[config.mk]
export PLATFORM = ihp-sg13g2
export DESIGN_NAME = left_shift_arbiter_flat
export DESIGN_NICKNAME = d
export VERILOG_FILES = /design/src/rtl/left_shift_arbiter_if.sv /design/src/rtl/left_shift_arbiter.sv /design/src/flat_wrapper.sv
export SDC_FILE = /design/constraint.sdc
export NUM_CORES = 1
export LEC_CHECK = 0
export ABC_AREA = 1
export BUFFER_PORTS_ARGS = -buffer_cell sg13g2_buf_4
export CAP_MARGIN = 20
export CORE_UTILIZATION = 55
export CTS_CLUSTER_DIAMETER = 200
export DETAILED_ROUTE_END_ITERATION = 6
export GPL_TIMING_DRIVEN = 0
export PLACE_DENSITY = 0.93
export REMOVE_ABC_BUFFERS = 1
export SYNTH_ARGS = -nofsm -noshare
export SYNTH_HDL_FRONTEND = slang
export SYNTH_SLANG_ARGS = --single-unit
[constraint.sdc]
create_clock -name clk -period 2.5 [get_ports clk]
set_clock_uncertainty 0.05 [all_clocks]
set_input_delay 0.25 -clock clk [delete_from_list [all_inputs] [get_ports clk]]
set_output_delay 0.25 -clock clk [all_outputs]
set_load 0.01 [all_outputs]
[src/rtl/left_shift_arbiter_if.sv]
// left_shift_arbiter_if: requester and consumer valid/ready bundle for left_shift_arbiter.
interface left_shift_arbiter_if #(
    parameter int width = 8,
    parameter int reqCount = 4
);
    localparam int sw = $clog2(width);
    localparam int iw = $clog2(reqCount);
    logic [reqCount-1:0] reqValid;
    logic [reqCount-1:0] reqReady;
    logic [reqCount*width-1:0] reqBits;
    logic [reqCount*sw-1:0] reqShift;
    logic outValid;
    logic outReady;
    logic [width-1:0] outBits;
    logic [iw-1:0] outId;
    modport master (
        output reqValid, reqBits, reqShift, outReady,
        input reqReady, outValid, outBits, outId
    );
    modport slave (
        input reqValid, reqBits, reqShift, outReady,
        output reqReady, outValid, outBits, outId
    );
endinterface

[src/rtl/left_shift_arbiter.sv]
// left_shift_arbiter: round-robin share of one left shifter among requesters, one registered result slot.
module left_shift_arbiter #(
    parameter int width = 8,
    parameter int reqCount = 4
) (
    input logic clk,
    input logic rst_n,
    left_shift_arbiter_if.slave bus
);
    localparam int sw = $clog2(width);
    localparam int iw = $clog2(reqCount);
    logic [iw-1:0] ptr;
    logic [iw-1:0] grant;
    logic [iw-1:0] idx;
    logic found;
    logic free;
    logic accept;
    logic [width-1:0] operand;
    logic [sw-1:0] shamt;
    logic [width-1:0] shifted;
    assign free = rst_n && (!bus.outValid || bus.outReady);
    // descending scan so the requester closest above ptr wins
    always_comb begin
        grant = ptr;
        found = 1'b0;
        idx = '0;
        for (int k = reqCount - 1; k >= 0; k--) begin
            idx = iw'((int'(ptr) + k) % reqCount);
            if (bus.reqValid[idx]) begin
                grant = idx;
                found = 1'b1;
            end
        end
    end
    assign accept = free && found;
    assign bus.reqReady = accept ? reqCount'(1) << grant : '0;
    assign operand = bus.reqBits[grant*width +: width];
    assign shamt = bus.reqShift[grant*sw +: sw];
    assign shifted = operand << shamt;
    always_ff @(posedge clk or negedge rst_n) begin
        if (!rst_n) begin
            bus.outValid <= 1'b0;
            bus.outBits <= '0;
            bus.outId <= '0;
            ptr <= '0;
        end else if (accept) begin
            bus.outValid <= 1'b1;
            bus.outBits <= shifted;
            bus.outId <= grant;
            ptr <= (grant == iw'(reqCount - 1)) ? '0 : grant + 1'b1;
        end else if (bus.outReady) begin
            bus.outValid <= 1'b0;
        end
    end
endmodule

[src/flat_wrapper.sv]
// flat-port wrapper written by rule: the top's interface ports become plain ports
module left_shift_arbiter_flat 
#(
    parameter int width = 8,
    parameter int reqCount = 4
)
  (clk, rst_n, bus_reqValid, bus_reqBits, bus_reqShift, bus_outReady, bus_reqReady, bus_outValid, bus_outBits, bus_outId);
  left_shift_arbiter_if #(.width(width), .reqCount(reqCount)) bus_i ();
  input logic clk;
  input logic rst_n;
  input wire logic [$bits(bus_i.reqValid)-1:0] bus_reqValid;
  input wire logic [$bits(bus_i.reqBits)-1:0] bus_reqBits;
  input wire logic [$bits(bus_i.reqShift)-1:0] bus_reqShift;
  input wire logic [$bits(bus_i.outReady)-1:0] bus_outReady;
  output wire logic [$bits(bus_i.reqReady)-1:0] bus_reqReady;
  output wire logic [$bits(bus_i.outValid)-1:0] bus_outValid;
  output wire logic [$bits(bus_i.outBits)-1:0] bus_outBits;
  output wire logic [$bits(bus_i.outId)-1:0] bus_outId;
  assign bus_i.reqValid = bus_reqValid;
  assign bus_i.reqBits = bus_reqBits;
  assign bus_i.reqShift = bus_reqShift;
  assign bus_i.outReady = bus_outReady;
  assign bus_reqReady = bus_i.reqReady;
  assign bus_outValid = bus_i.outValid;
  assign bus_outBits = bus_i.outBits;
  assign bus_outId = bus_i.outId;
  left_shift_arbiter #(.width(width), .reqCount(reqCount)) u_core (.clk(clk), .rst_n(rst_n), .bus(bus_i));
endmodule
[ihp-sg13g2_excerpts/config.mk]
# From ihp-sg13g2/config.mk (excerpt)
# A value set with ?= is a default, which the design's own settings replace.
export DONT_USE_CELLS += \
sg13g2_lgcp_1 \
sg13g2_sighold \
sg13g2_slgcp_1 \
sg13g2_dfrbp_2
export IO_PLACER_V ?= Metal2
export IO_PLACER_H ?= Metal3
export CORE_MARGIN ?= 17.5
export PLACE_DENSITY ?= 0.65
export MIN_ROUTING_LAYER    ?= Metal2
export MAX_ROUTING_LAYER    ?= Metal5
[ihp-sg13g2_excerpts/tech.lef]
# From ihp-sg13g2/lef/sg13g2_tech.lef (excerpt)
LAYER Metal1
  TYPE ROUTING ;
  DIRECTION HORIZONTAL ;
  PITCH 0.42 ;
  WIDTH 0.16 ;
END Metal1
LAYER Metal2
  TYPE ROUTING ;
  DIRECTION VERTICAL ;
  PITCH 0.48 ;
  WIDTH 0.20 ;
END Metal2
LAYER Metal3
  TYPE ROUTING ;
  DIRECTION HORIZONTAL ;
  PITCH 0.42 ;
  WIDTH 0.20 ;
END Metal3
LAYER Metal4
  TYPE ROUTING ;
  DIRECTION VERTICAL ;
  PITCH 0.48 ;
  WIDTH 0.20 ;
END Metal4
LAYER Metal5
  TYPE ROUTING ;
  DIRECTION HORIZONTAL ;
  PITCH 0.42 ;
  WIDTH 0.20 ;
END Metal5
# From ihp-sg13g2/lef/sg13g2_stdcell.lef (excerpt)
SITE CoreSite
  CLASS CORE ;
  SIZE 0.48 BY 3.78 ;
END CoreSite
[ihp-sg13g2_excerpts/setRC.tcl]
# From ihp-sg13g2/setRC.tcl (excerpt)
# kohm/um and pF/um, for estimates until the routed wires are extracted.
set_layer_rc -layer Metal2 -resistance 2.53519E-03 -capacitance 1.69121E-04
set_layer_rc -layer Metal3 -resistance 1.54329E-03 -capacitance 1.82832E-04
set_layer_rc -layer Metal4 -resistance 6.31424E-04 -capacitance 1.66454E-04
set_layer_rc -layer Metal5 -resistance 6.84051E-04 -capacitance 8.57431E-05
set_wire_rc -signal -resistance 2.07259E-03 -capacitance 1.73072E-04
set_wire_rc -clock -resistance 2.48603E-03 -capacitance 1.44812E-04
[ihp-sg13g2_excerpts/cells.lib]
/* Parts of the Liberty data used for synthesis and timing (excerpt, values as in the source).
   Cells: for some kinds of gate, the type with the most total area after synthesis of run 1. Some
   cells of the worst setup path after layout of run 1 are included. Some of that path's arcs have
   their delay table, with only the index points near the path's slews and loads. Everything else is
   left out. */
/* ihp-sg13g2/lib/sg13g2_stdcell_typ_1p20V_25C.lib */
library (sg13g2_stdcell_typ_1p20V_25C) {
  delay_model : table_lookup;
  capacitive_load_unit (1,pf);
  leakage_power_unit : "1pW";
  time_unit : "1ns";
  voltage_unit : "1V";
  input_threshold_pct_fall : 50;
  input_threshold_pct_rise : 50;
  nom_temperature : 25;
  nom_voltage : 1.2;
  output_threshold_pct_fall : 50;
  output_threshold_pct_rise : 50;
  slew_lower_threshold_pct_fall : 20;
  slew_lower_threshold_pct_rise : 20;
  slew_upper_threshold_pct_fall : 80;
  slew_upper_threshold_pct_rise : 80;
  operating_conditions (sg13g2_stdcell_typ_1p20V_25C) {
    process : 1;
    temperature : 25;
    voltage : 1.2;
  }
  lu_table_template (TIMING_DELAY_7x7ds1) {
    variable_1 : input_net_transition;
    variable_2 : total_output_net_capacitance;
  }
  cell (sg13g2_buf_1) {
    area : 7.2576;
    pin (X) {
      direction : "output";
      function : "A";
      timing () {
        related_pin : "A";
        timing_sense : positive_unate;
        timing_type : combinational;
        cell_rise (TIMING_DELAY_7x7ds1) {
          index_1 ("0.0186, 0.0966");
          index_2 ("0.039, 0.0648, 0.108");
          values ( \
            "0.158891, 0.230819, 0.350969", \
            "0.192875, 0.26469, 0.385024" \
          );
        }
      }
    }
    pin (A) {
      direction : "input";
      capacitance : 0.00226339;
      rise_capacitance : 0.00229273;
      fall_capacitance : 0.00223405;
    }
  }
  cell (sg13g2_dfrbpq_1) {
    area : 48.9888;
    cell_leakage_power : 510.516;
    pin (Q) {
      direction : "output";
      function : "IQ";
    }
    pin (CLK) {
      direction : "input";
      capacitance : 0.00276968;
      rise_capacitance : 0.00296935;
      fall_capacitance : 0.00253673;
    }
    pin (D) {
      direction : "input";
      capacitance : 0.00141962;
      rise_capacitance : 0.00140953;
      fall_capacitance : 0.00142972;
    }
    pin (RESET_B) {
      direction : "input";
      capacitance : 0.00508666;
      rise_capacitance : 0.00509659;
      fall_capacitance : 0.00507838;
    }
    ff (IQ,IQN) {
      clear : "RESET_B'";
      clocked_on : "CLK";
      next_state : "D";
    }
  }
  cell (sg13g2_inv_4) {
    area : 10.8864;
    pin (Y) {
      direction : "output";
      function : "!(A)";
      timing () {
        related_pin : "A";
        timing_sense : negative_unate;
        timing_type : combinational;
        cell_rise (TIMING_DELAY_7x7ds1) {
          index_1 ("0.0966, 0.174");
          index_2 ("0.001, 0.0936");
          values ( \
            "0.031066, 0.126824", \
            "0.0379709, 0.16034" \
          );
        }
      }
    }
    pin (A) {
      direction : "input";
      capacitance : 0.0112211;
      rise_capacitance : 0.0114223;
      fall_capacitance : 0.0110198;
    }
  }
  cell (sg13g2_nand2_1) {
    area : 7.2576;
    cell_leakage_power : 81.2456;
    pin (Y) {
      direction : "output";
      function : "!(A*B)";
    }
    pin (A) {
      direction : "input";
      capacitance : 0.00288593;
      rise_capacitance : 0.00292764;
      fall_capacitance : 0.00284422;
    }
    pin (B) {
      direction : "input";
      capacitance : 0.00297812;
      rise_capacitance : 0.00309603;
      fall_capacitance : 0.0028602;
    }
  }
  cell (sg13g2_nand2_2) {
    area : 10.8864;
    pin (Y) {
      direction : "output";
      function : "!(A*B)";
      timing () {
        related_pin : "B";
        timing_sense : negative_unate;
        timing_type : combinational;
        cell_fall (TIMING_DELAY_7x7ds1) {
          index_1 ("0.0186, 0.0966");
          index_2 ("0.001, 0.0468");
          values ( \
            "0.0335398, 0.133185", \
            "0.0573555, 0.170153" \
          );
        }
      }
    }
    pin (A) {
      direction : "input";
      capacitance : 0.00559162;
      rise_capacitance : 0.00568422;
      fall_capacitance : 0.00549903;
    }
    pin (B) {
      direction : "input";
      capacitance : 0.00571313;
      rise_capacitance : 0.00595231;
      fall_capacitance : 0.00547395;
    }
  }
  cell (sg13g2_nor2_1) {
    area : 7.2576;
    cell_leakage_power : 82.9235;
    pin (Y) {
      direction : "output";
      function : "!(A+B)";
      timing () {
        related_pin : "B";
        timing_sense : negative_unate;
        timing_type : combinational;
        cell_rise (TIMING_DELAY_7x7ds1) {
          index_1 ("0.0186, 0.0966");
          index_2 ("0.001, 0.0234");
          values ( \
            "0.0354437, 0.167884", \
            "0.0583183, 0.203188" \
          );
        }
      }
    }
    pin (A) {
      direction : "input";
      capacitance : 0.00304068;
      rise_capacitance : 0.00301218;
      fall_capacitance : 0.00306918;
    }
    pin (B) {
      direction : "input";
      capacitance : 0.00291906;
      rise_capacitance : 0.00299277;
      fall_capacitance : 0.00284534;
    }
  }
}
# The excerpt's cells in the synthesized netlist of run 1
# cell_type n total_area_um2
set synth_cell_usage {}
lappend synth_cell_usage {dfrbpq_1 13 636.9}
lappend synth_cell_usage {nand2_1 71 515.3}
lappend synth_cell_usage {nand2_2 19 206.8}
lappend synth_cell_usage {nor2_1 26 188.7}
lappend synth_cell_usage {inv_4 2 21.8}
lappend synth_cell_usage {buf_1 1 7.3}
lappend synth_cell_usage {{other types (20)} 106 1030.5}
lappend synth_cell_usage {{all cells} 238 2607.3}

# Worst setup path after layout of run 1, arc by arc
# Extracted parasitics: loads include the wires, and delays are computed at the effective capacitance, not at the whole load.
dict set report layout_launch {
  path_type {register to register}
  launch_clk_at_ns 0.1682
}
# cell_type pins edges wire_delay_in_ns input_slew_ns fanout output_load_pF cell_delay_ns t_out_ns
set layout_arcs {}
lappend layout_arcs {dfrbpq_1 {CLK to Q} {rise to rise} 0.0000 0.0705 2 0.0093 0.2056 0.3738}
lappend layout_arcs {buf_1 {A to X} {rise to rise} 0.0001 0.0475 8 0.0628 0.2371 0.6110}
lappend layout_arcs {xnor2_1 {A to Y} {rise to fall} 0.0009 0.2596 3 0.0140 0.1864 0.7983}
lappend layout_arcs {and2_1 {A to X} {fall to fall} 0.0000 0.1230 2 0.0107 0.1221 0.9205}
lappend layout_arcs {nor2_1 {B to Y} {fall to rise} 0.0001 0.0445 1 0.0035 0.0580 0.9786}
lappend layout_arcs {nand2_1 {B to Y} {rise to fall} 0.0000 0.0507 1 0.0053 0.0639 1.0425}
lappend layout_arcs {nand2_1 {A to Y} {fall to rise} 0.0000 0.0442 1 0.0066 0.0475 1.0901}
lappend layout_arcs {nand2b_2 {B to Y} {rise to fall} 0.0001 0.0424 8 0.0465 0.1403 1.2305}
lappend layout_arcs {inv_4 {A to Y} {fall to rise} 0.0010 0.1475 7 0.0406 0.0839 1.3154}
lappend layout_arcs {nand2_2 {B to Y} {rise to fall} 0.0003 0.0695 8 0.0394 0.1392 1.4549}
lappend layout_arcs {nor2b_1 {A to Y} {fall to rise} 0.0005 0.1354 1 0.0064 0.1022 1.5576}
lappend layout_arcs {nor2_2 {A to Y} {rise to fall} 0.0000 0.0873 1 0.0067 0.0564 1.6140}
lappend layout_arcs {nand2b_2 {B to Y} {fall to rise} 0.0001 0.0341 3 0.0175 0.0494 1.6635}
lappend layout_arcs {buf_1 {A to X} {rise to rise} 0.0003 0.0514 8 0.0425 0.1827 1.8464}
lappend layout_arcs {nand3_1 {C to Y} {rise to fall} 0.0007 0.1783 2 0.0114 0.1706 2.0177}
lappend layout_arcs {nand3_1 {B to Y} {fall to rise} 0.0001 0.1234 1 0.0077 0.0880 2.1058}
lappend layout_arcs {nand3_1 {B to Y} {rise to fall} 0.0001 0.0649 1 0.0036 0.0850 2.1909}
dict set report layout_capture {
  arrival_ns 2.1910
  t_required_ns 2.5106
  path_slack_ns 0.3196
}

==> impl_results.md, run 1 <==
- GPL Wtd Cong: 0.570
- Std-Cell Rows: 17
- Max-slew headroom: 86.2%
- Crit path depth: 16
- Placed Area: around 0.0035 mm2
- GRT Resource Usage Total: 8.38%
- Routed vias/inst: around 5.4
- Library cells used by synthesis: 26
- Vias in the first global route: 1642
- Clk root buf: buf_2
- DRC viols: 0
- Max-fanout violation count: 0
- Setup crit end: u_core.bus.outBits[7]$_DFFE_PN0P_
- Most frequent cells in the layout: 71 x nand2_1, 65 x buf_4, 26 x nor2_1, 25 x nand3_1
- Slew Limit Fails: 0
- Crit-path cells: buf_1 -> xnor2_1 -> and2_1 -> nor2_1 -> nand2_1 -> nand2_1 -> nand2b_2 -> inv_4 -> nand2_2 -> nor2b_1 -> nor2_2 -> nand2b_2 -> buf_1 -> nand3_1 -> nand3_1 -> nand3_1
- H-tree depth: 1
- R2r startpoint: u_core.ptr[0]$_DFFE_PN0P_
- Mean post-synth cell area: 11.0 um2
- Worst Max-Slew Pin Slew: 0.346 ns
- DRT Metal2 WL: 3.41 mm
- Critical Path RT: 2.51 ns
- Fin area: 0.00354 mm2
- Crit-path max FO: 8
- Max cap viols: 0
- RSZ-0062 raised after global routing: false
- Slowest cell delay on critical path: around 0.24 ns
- Fmax: 459 MHz
- Share of cells above drive strength 1: 33.7%
- Wirelength, routed: 6.29 mm
- Critical path's slowest cell: buf_1
- Area Overhead vs Synth: 35.6%
- IO buf count: 65
- Top cells by area, synth: dfrbpq_1 24%, nand2_1 20%, nand3_1 8.7%
- Crit-path most repeated cell: nand3_1
- Fin nets: around 360
- Post-Synthesis Cells: about 240
- Initial antenna violation count: 0
- YS warnings: 1
- Height of the die: just over 100 um
- Core Box Area: roughly 0.0044 mm2
- WS Path Type: reg -> reg
- R2R Path End: u_core.bus.outBits[7]$_DFFE_PN0P_
- DRT antenna net count: 0
- Initial DRC Count: 100
- First-pass GRT wire length: 10.3 mm
- Ant diodes: 0
- Top layer in use: Metal4
- Fin. Hold Viols: 0
- Main synth FF type: dfrbpq_1
- Part of the Yosys area used for sequential elements: 24.4%
- Post-synth top area cell: dfrbpq_1
- Wire length on Metal4: between 100 and 150 um
- CTS sink count: 13
- Setup violators final: 0
- Gates resized, CTS repair: 0
- Worst hold slack: 0.254 ns
- #FFs+latches synth: 13
- Dpl ws: 0.354 ns
- Clk buf depth: 2
- Area of the multi-input gates: roughly 0.0018 mm2
- CTS tree: done
- Die X: 104 um
- FF+latch area: ~640 um2
- Largest net degree at the start of global routing: 9
- HPWL after DPL: about 5.5 mm
- Reg clk slew, reported paths: 0.08 ns
- GR Overflow Total: 0
- Final min period: 2.18 ns
- Fin crit share: 87.2%
- Initial core utilization: between 50 and 60%
- Critical path origin: u_core.ptr[0]$_DFFE_PN0P_
- Status: completed
- I/O pins: 66
- Critical path launch point type: register
- Wire length per cell: 20.3 um
- Buf/Inv on CP: 3
- Hold crit path type: reg -> reg
- Final worst slack: 0.320 ns
- Die area: approximately 0.011 mm2
- TritonRoute pass-1 iters: 4
- Fill cells: 221
- CTS Buf Count: 3
- Synthesized cell area: 0.00261 mm2
- Well-Tap Cells: 0
- Share of the synthesized area in the top cell type: 24.4%
- R2R setup slack: 0.32 ns
- Fin Setup TNS: 0 ns
- Register-to-Register Path Depth: 16
- Hold_buf cts: 0
- Metal3 WL: roughly 2.8 mm
- CP Capture Type: register
- WP data arrival: 2.19 ns
- Via count: 1660
- Most common cell after layout, fill and taps aside: nand2_1
- Worst-Skew Late Latency: 0.17 ns
- Delay-heaviest family, CP: simple AND/OR/NAND/NOR gates
- Post-CTS Setup Inserts: 0
==> routing by layer <==
metal / up-vias / global-route usage, %
Metal5: - / 0
Metal4: 0 / 0
Metal3: 31 / 12.4
Metal2: 725 / 22.4
Metal1: 904 / -
==> worst register-to-register path, stage delays in order (launching register included) <==
cell and delay (ns):
dfrbpq_1 0.21, buf_1 0.24, xnor2_1 0.19, and2_1 0.12
nor2_1 0.06, nand2_1 0.06, nand2_1 0.05, nand2b_2 0.14
inv_4 0.08, nand2_2 0.14, nor2b_1 0.10, nor2_2 0.06
nand2b_2 0.05, buf_1 0.18, nand3_1 0.17, nand3_1 0.09
nand3_1 0.09
==> kinds of logic after synthesis <==
logic type / after synthesis / synth area share, %
xor+xnor: 2 / 1.11
compound gates: 22 / 8.00
buf+inv: 22 / 8.14
simple gates: 179 / 58.3
flops: 13 / 24.4
==> worst min-delay path by stage <==
stage	from	end	slack (ns)	cells after the start
after floorplan	u_core.bus.outBits[1]$_DFFE_PN0P_	u_core.bus.outBits[1]$_DFFE_PN0P_	0.24	2
after CTS	u_core.bus.outId[1]$_DFFE_PN0P_	u_core.bus.outId[1]$_DFFE_PN0P_	0.26	2
after global placement	u_core.bus.outBits[1]$_DFFE_PN0P_	u_core.bus.outBits[1]$_DFFE_PN0P_	0.23	2
final	u_core.bus.outId[1]$_DFFE_PN0P_	u_core.bus.outId[1]$_DFFE_PN0P_	0.25	2
after detailed placement	u_core.bus.outId[1]$_DFFE_PN0P_	u_core.bus.outId[1]$_DFFE_PN0P_	0.24	2
after global routing	bus_outReady	u_core.bus.outValid$_DFFE_PN0P_	0.26	3
==> final cells by class <==
type / instances / share of cell area (%)
Multi-Input combinational cell: 203 / 49.7
Timing Repair Buffer: 71 / 27.9
Sequential cell: 13 / 18.0
Inverter: 18 / 3.44
Clock buffer: 3 / 0.770
Clock inverter: 1 / 0.154
==> synthesized netlist by cell type, drive strengths merged (2+ instances only) <==
| cell type | count |
|---|---|
| inv | 18 |
| nor2 | 37 |
| nor2b | 20 |
| dfrbpq | 13 |
| o21ai | 11 |
| a21o | 2 |
| nand2 | 90 |
| nor3 | 2 |
| nand3 | 25 |
| nand2b | 3 |
| a21oi | 8 |
| buf | 4 |
==> per-stage QoR <==
step | instances | utilization (%)
3_5_place_dp | 305 | 80.0
2_1_floorplan | 234 | -
6_report | 309 | 80.7
4_1_cts | 309 | 80.7
3_3_place_gp | 299 | 79.0
5_1_grt | 309 | 80.7
==> sequential cells by signal (all words and copies together), names as in the netlist <==
name	flops
u_core.bus.outValid	1
u_core.bus.outId	2
u_core.bus.outBits	8
u_core.ptr	2
Power of run 1 is left out: the tool's default activity adds up to more than one toggle a clock period on the data nets, which glitch-free logic cannot reach.
==> inputs of run 2 (changes only) <==
Settings changed: ABC_AREA 1 to not set, CORE_UTILIZATION 55 to 52.
==> impl_results.md, run 2 <==
- Fmax: 449 MHz (-2.2%)
- Synthesized cell area: 0.00214 mm2 (-18%)
- P_int: 849 uW
- RSZ-0062 raised after global routing: false
- Power Density: 401 mW/mm2
- Psw: 370 uW
- Routed vias/inst: 5.74 (+6.9%)
- Buf/Inv on CP: 4 (+1)
- Mean post-synth cell area: 18.4 um2 (+68%)
- Area Overhead vs Synth: 42.5%
- Clk buf depth: 2 (unchanged)
- Slowest cell delay on critical path: 0.26 ns (+0.02 ns)
- Die area: 0.00982 mm2 (-9.0%)
- Wirelength, routed: 5.35 mm (-15%)
- Well-Tap Cells: 0 (unchanged)
- Clk root buf: buf_2
- Max reg flops: 8 (unchanged)
- Via count: 1103 (-34%)
- Worst-Skew Late Latency: 0.17 ns (about the same)
- Top cells by count, synth: 13 x dfrbpq_1, 12 x mux4_1, 12 x o21ai_1
- CP Capture Type: register
- Most common cell after layout, fill and taps aside: buf_4
- Sw frac: a little under a third
- Hold crit path type: in -> reg
- Fin Setup TNS: 0 ns (unchanged)
- Std-Cell Rows: 16 (-1)
- CTS Buf Count: 3 (unchanged)
- Initial antenna violation count: 0 (unchanged)
- TritonRoute pass-1 iters: 4 (unchanged)
- Wire length per cell: 27.9 um (+37%)
- Most frequent cell after synthesis: dfrbpq_1
- Main synth FF type: dfrbpq_1
- Ant diodes: 0 (unchanged)
- Part of the Yosys area used for sequential elements: 29.8% (+5.4 points)
- Final min period: 2.23 ns (+0.0484 ns)
- H-tree depth: 1 (unchanged)
- Die X: 99.1 um (-4.6%)
- Most frequent cells in the layout: 65 x buf_4, 16 x buf_1, 13 x dfrbpq_1, 12 x o21ai_1, 12 x mux4_1
- CTS tree: done
- Power, Total: 1.22 mW
- Combinational share of power: 59.7%
- Fin nets: 244 (-32%)
- Post-Synthesis Cells: 116 (-51%)
- Library cells used by synthesis: 29 (+12%)
- Fin. Hold Viols: 0 (unchanged)
- Hold_buf cts: 0 (unchanged)
- Gates resized, CTS repair: 0 (unchanged)
- Largest net degree at the start of global routing: 9 (unchanged)
- Share of the synthesized area in the top cell type: 29.8% (+5.4 points)
- Lkg Pwr: 80.4 nW
- First-pass GRT wire length: 8.58 mm (-17%)
- Core Box Area: 0.00383 mm2 (-13%)
- IO buf count: 65 (unchanged)
- Crit-path max FO: 8 (unchanged)
- Worst Max-Slew Pin Slew: 0.282 ns (-0.0638 ns)
- Post-synth top area cell: dfrbpq_1
- Crit-path most repeated cell: buf_1
- CTS sink count: 13 (unchanged)
- Share of cells above drive strength 1: 37.5% (+3.8 points)
- DRT antenna net count: 0 (unchanged)
- Slew Limit Fails: 0 (unchanged)
- Critical path's slowest cell: dfrbpq_1
- Peak VDD IR: 2.26 mV
- HPWL after DPL: 4.73 mm (-14%)
- Max-fanout violation count: 0 (unchanged)
- DRT Metal2 WL: 2.64 mm (-23%)
- DRC viols: 0 (unchanged)
- Vias in the first global route: 1257 (-23%)
- Delay-heaviest family, CP: multiplexers
- YS warnings: 1 (unchanged)
- Height of the die: 99.1 um (-4.6%)
- Initial core utilization: 55.7% (-3.8 points)
- GR Overflow Total: 0 (unchanged)
- FF+latch area: 637 um2 (unchanged)
- Max cap viols: 0 (unchanged)
- Top cells by area, synth: dfrbpq_1 30%, mux4_1 21%, mux2_1 8.5%
- Clock share of power: 5.6%
- WP data arrival: 2.25 ns (+0.06 ns)
- Crit-path cells: or3_1 -> nand4_1 -> o21ai_1 -> buf_1 -> buf_1 -> mux4_1 -> buf_1 -> buf_1 -> mux2_1 -> mux4_1 -> mux2_1
- Critical Path RT: 2.52 ns (about the same)
- Critical path launch point type: register
- Reg with most FFs: u_core.bus.outBits
- Setup violators final: 0 (unchanged)
- Biggest regs: u_core.bus.outBits (8), u_core.bus.outId (2), u_core.ptr (2)
- #FFs+latches synth: 13 (unchanged)
- Fill cells: 147 (-33%)
- Area of the multi-input gates: 0.00128 mm2 (-27%)
- Status: completed
- Metal3 WL: 2.60 mm (-5.6%)
- Wire length on Metal4: 117 um (-6.4%)
- Post-CTS Setup Inserts: 0 (unchanged)
- Reg clk slew, reported paths: 0.08 ns (about the same)
- Fin crit share: 89.2% (+1.9 points)
- I/O pins: 66 (unchanged)
- GPL Wtd Cong: 0.587 (+3.1%)
- WS Path Type: reg -> reg
- Final core occ: 79.4% (-1.3 points)
- Max-slew headroom: 88.7% (+2.5 points)
- GRT Resource Usage Total: 8.23% (-0.15 points)
- Initial DRC Count: 57 (-43%)
- Seq pwr share: 34.7%
- Worst hold slack: 0.240 ns (-0.0140 ns)
## run 2: cells by family after synthesis
logic type	after synthesis	synth area share [%]
and+or+nand+nor	38	16.1
buffers and inverters	16	10.5
AOI/OAI and AO/OA	24	11.2
xor gates and xnor gates	1	0.680
muxes	24	31.8
DFF	13	29.8
## run 2: final timing paths
kind | startpoint | endpoint | slack [ns] | cells past startpoint
worst max-delay path | u_core.ptr[1]$_DFFE_PN0P_ | u_core.bus.outBits[7]$_DFFE_PN0P_ | 0.27 | 11
worst min-delay path | bus_outReady | u_core.bus.outValid$_DFFE_PN0P_ | 0.24 | 3
worst max register to register | u_core.ptr[1]$_DFFE_PN0P_ | u_core.bus.outBits[7]$_DFFE_PN0P_ | 0.27 | 11
worst min register to register | u_core.bus.outBits[3]$_DFFE_PN0P_ | u_core.bus.outBits[3]$_DFFE_PN0P_ | 0.25 | 2
max in group asynchronous | rst_n | u_core.ptr[0]$_DFFE_PN0P_ | 1.93 | 2
min in group asynchronous | rst_n | u_core.bus.outBits[1]$_DFFE_PN0P_ | 0.39 | 2
## run 2: routing by layer
layer | vias up | GRT usage, % | share of wire, %
Metal5 | - | 0 | 0
Metal3 | 20 | 13.3 | 49
Metal1 | 601 | - | -
Metal4 | 0 | 0 | 2.2
Metal2 | 482 | 20.5 | 49
## run 2: worst register-to-register path: stages (launching register included)
cell	delay (ns)
dfrbpq_1	0.26
or3_1	0.13
nand4_1	0.11
o21ai_1	0.06
buf_1	0.14
buf_1	0.25
mux4_1	0.23
buf_1	0.16
buf_1	0.21
mux2_1	0.23
mux4_1	0.20
mux2_1	0.11
## run 2: area by class of cell
class / count / area share [%]
clock buffer: 3 / 0.894
clock inverter: 1 / 0.179
inverter: 7 / 1.25
multi-input combinational: 87 / 41.9
sequential: 13 / 20.9
timing repair buffer: 81 / 34.8
## run 2: power groups by stage
stage | registers, mW | clock network [mW] | logic, mW
after CTS | 0.424 | 0.0695 | 0.729
after global routing | 0.431 | 0.0778 | 0.788
after global placement | 0.424 | 0 | 0.707
after floorplan | 0.433 | 0 | 0.496
after detailed placement | 0.429 | 0 | 0.728
final | 0.423 | 0.0678 | 0.728
## run 2: metrics by stage
step,area [um2],std cells,setup slack (ns)
after detailed placement,3010,188,0.195
final,3040,192,0.271
after global placement,2890,172,-0.688
after CTS,3040,192,0.281
after global routing,3040,192,0.100
after floorplan,1950,107,-0.256
No activity file was read; power rests on OpenSTA's default activity.
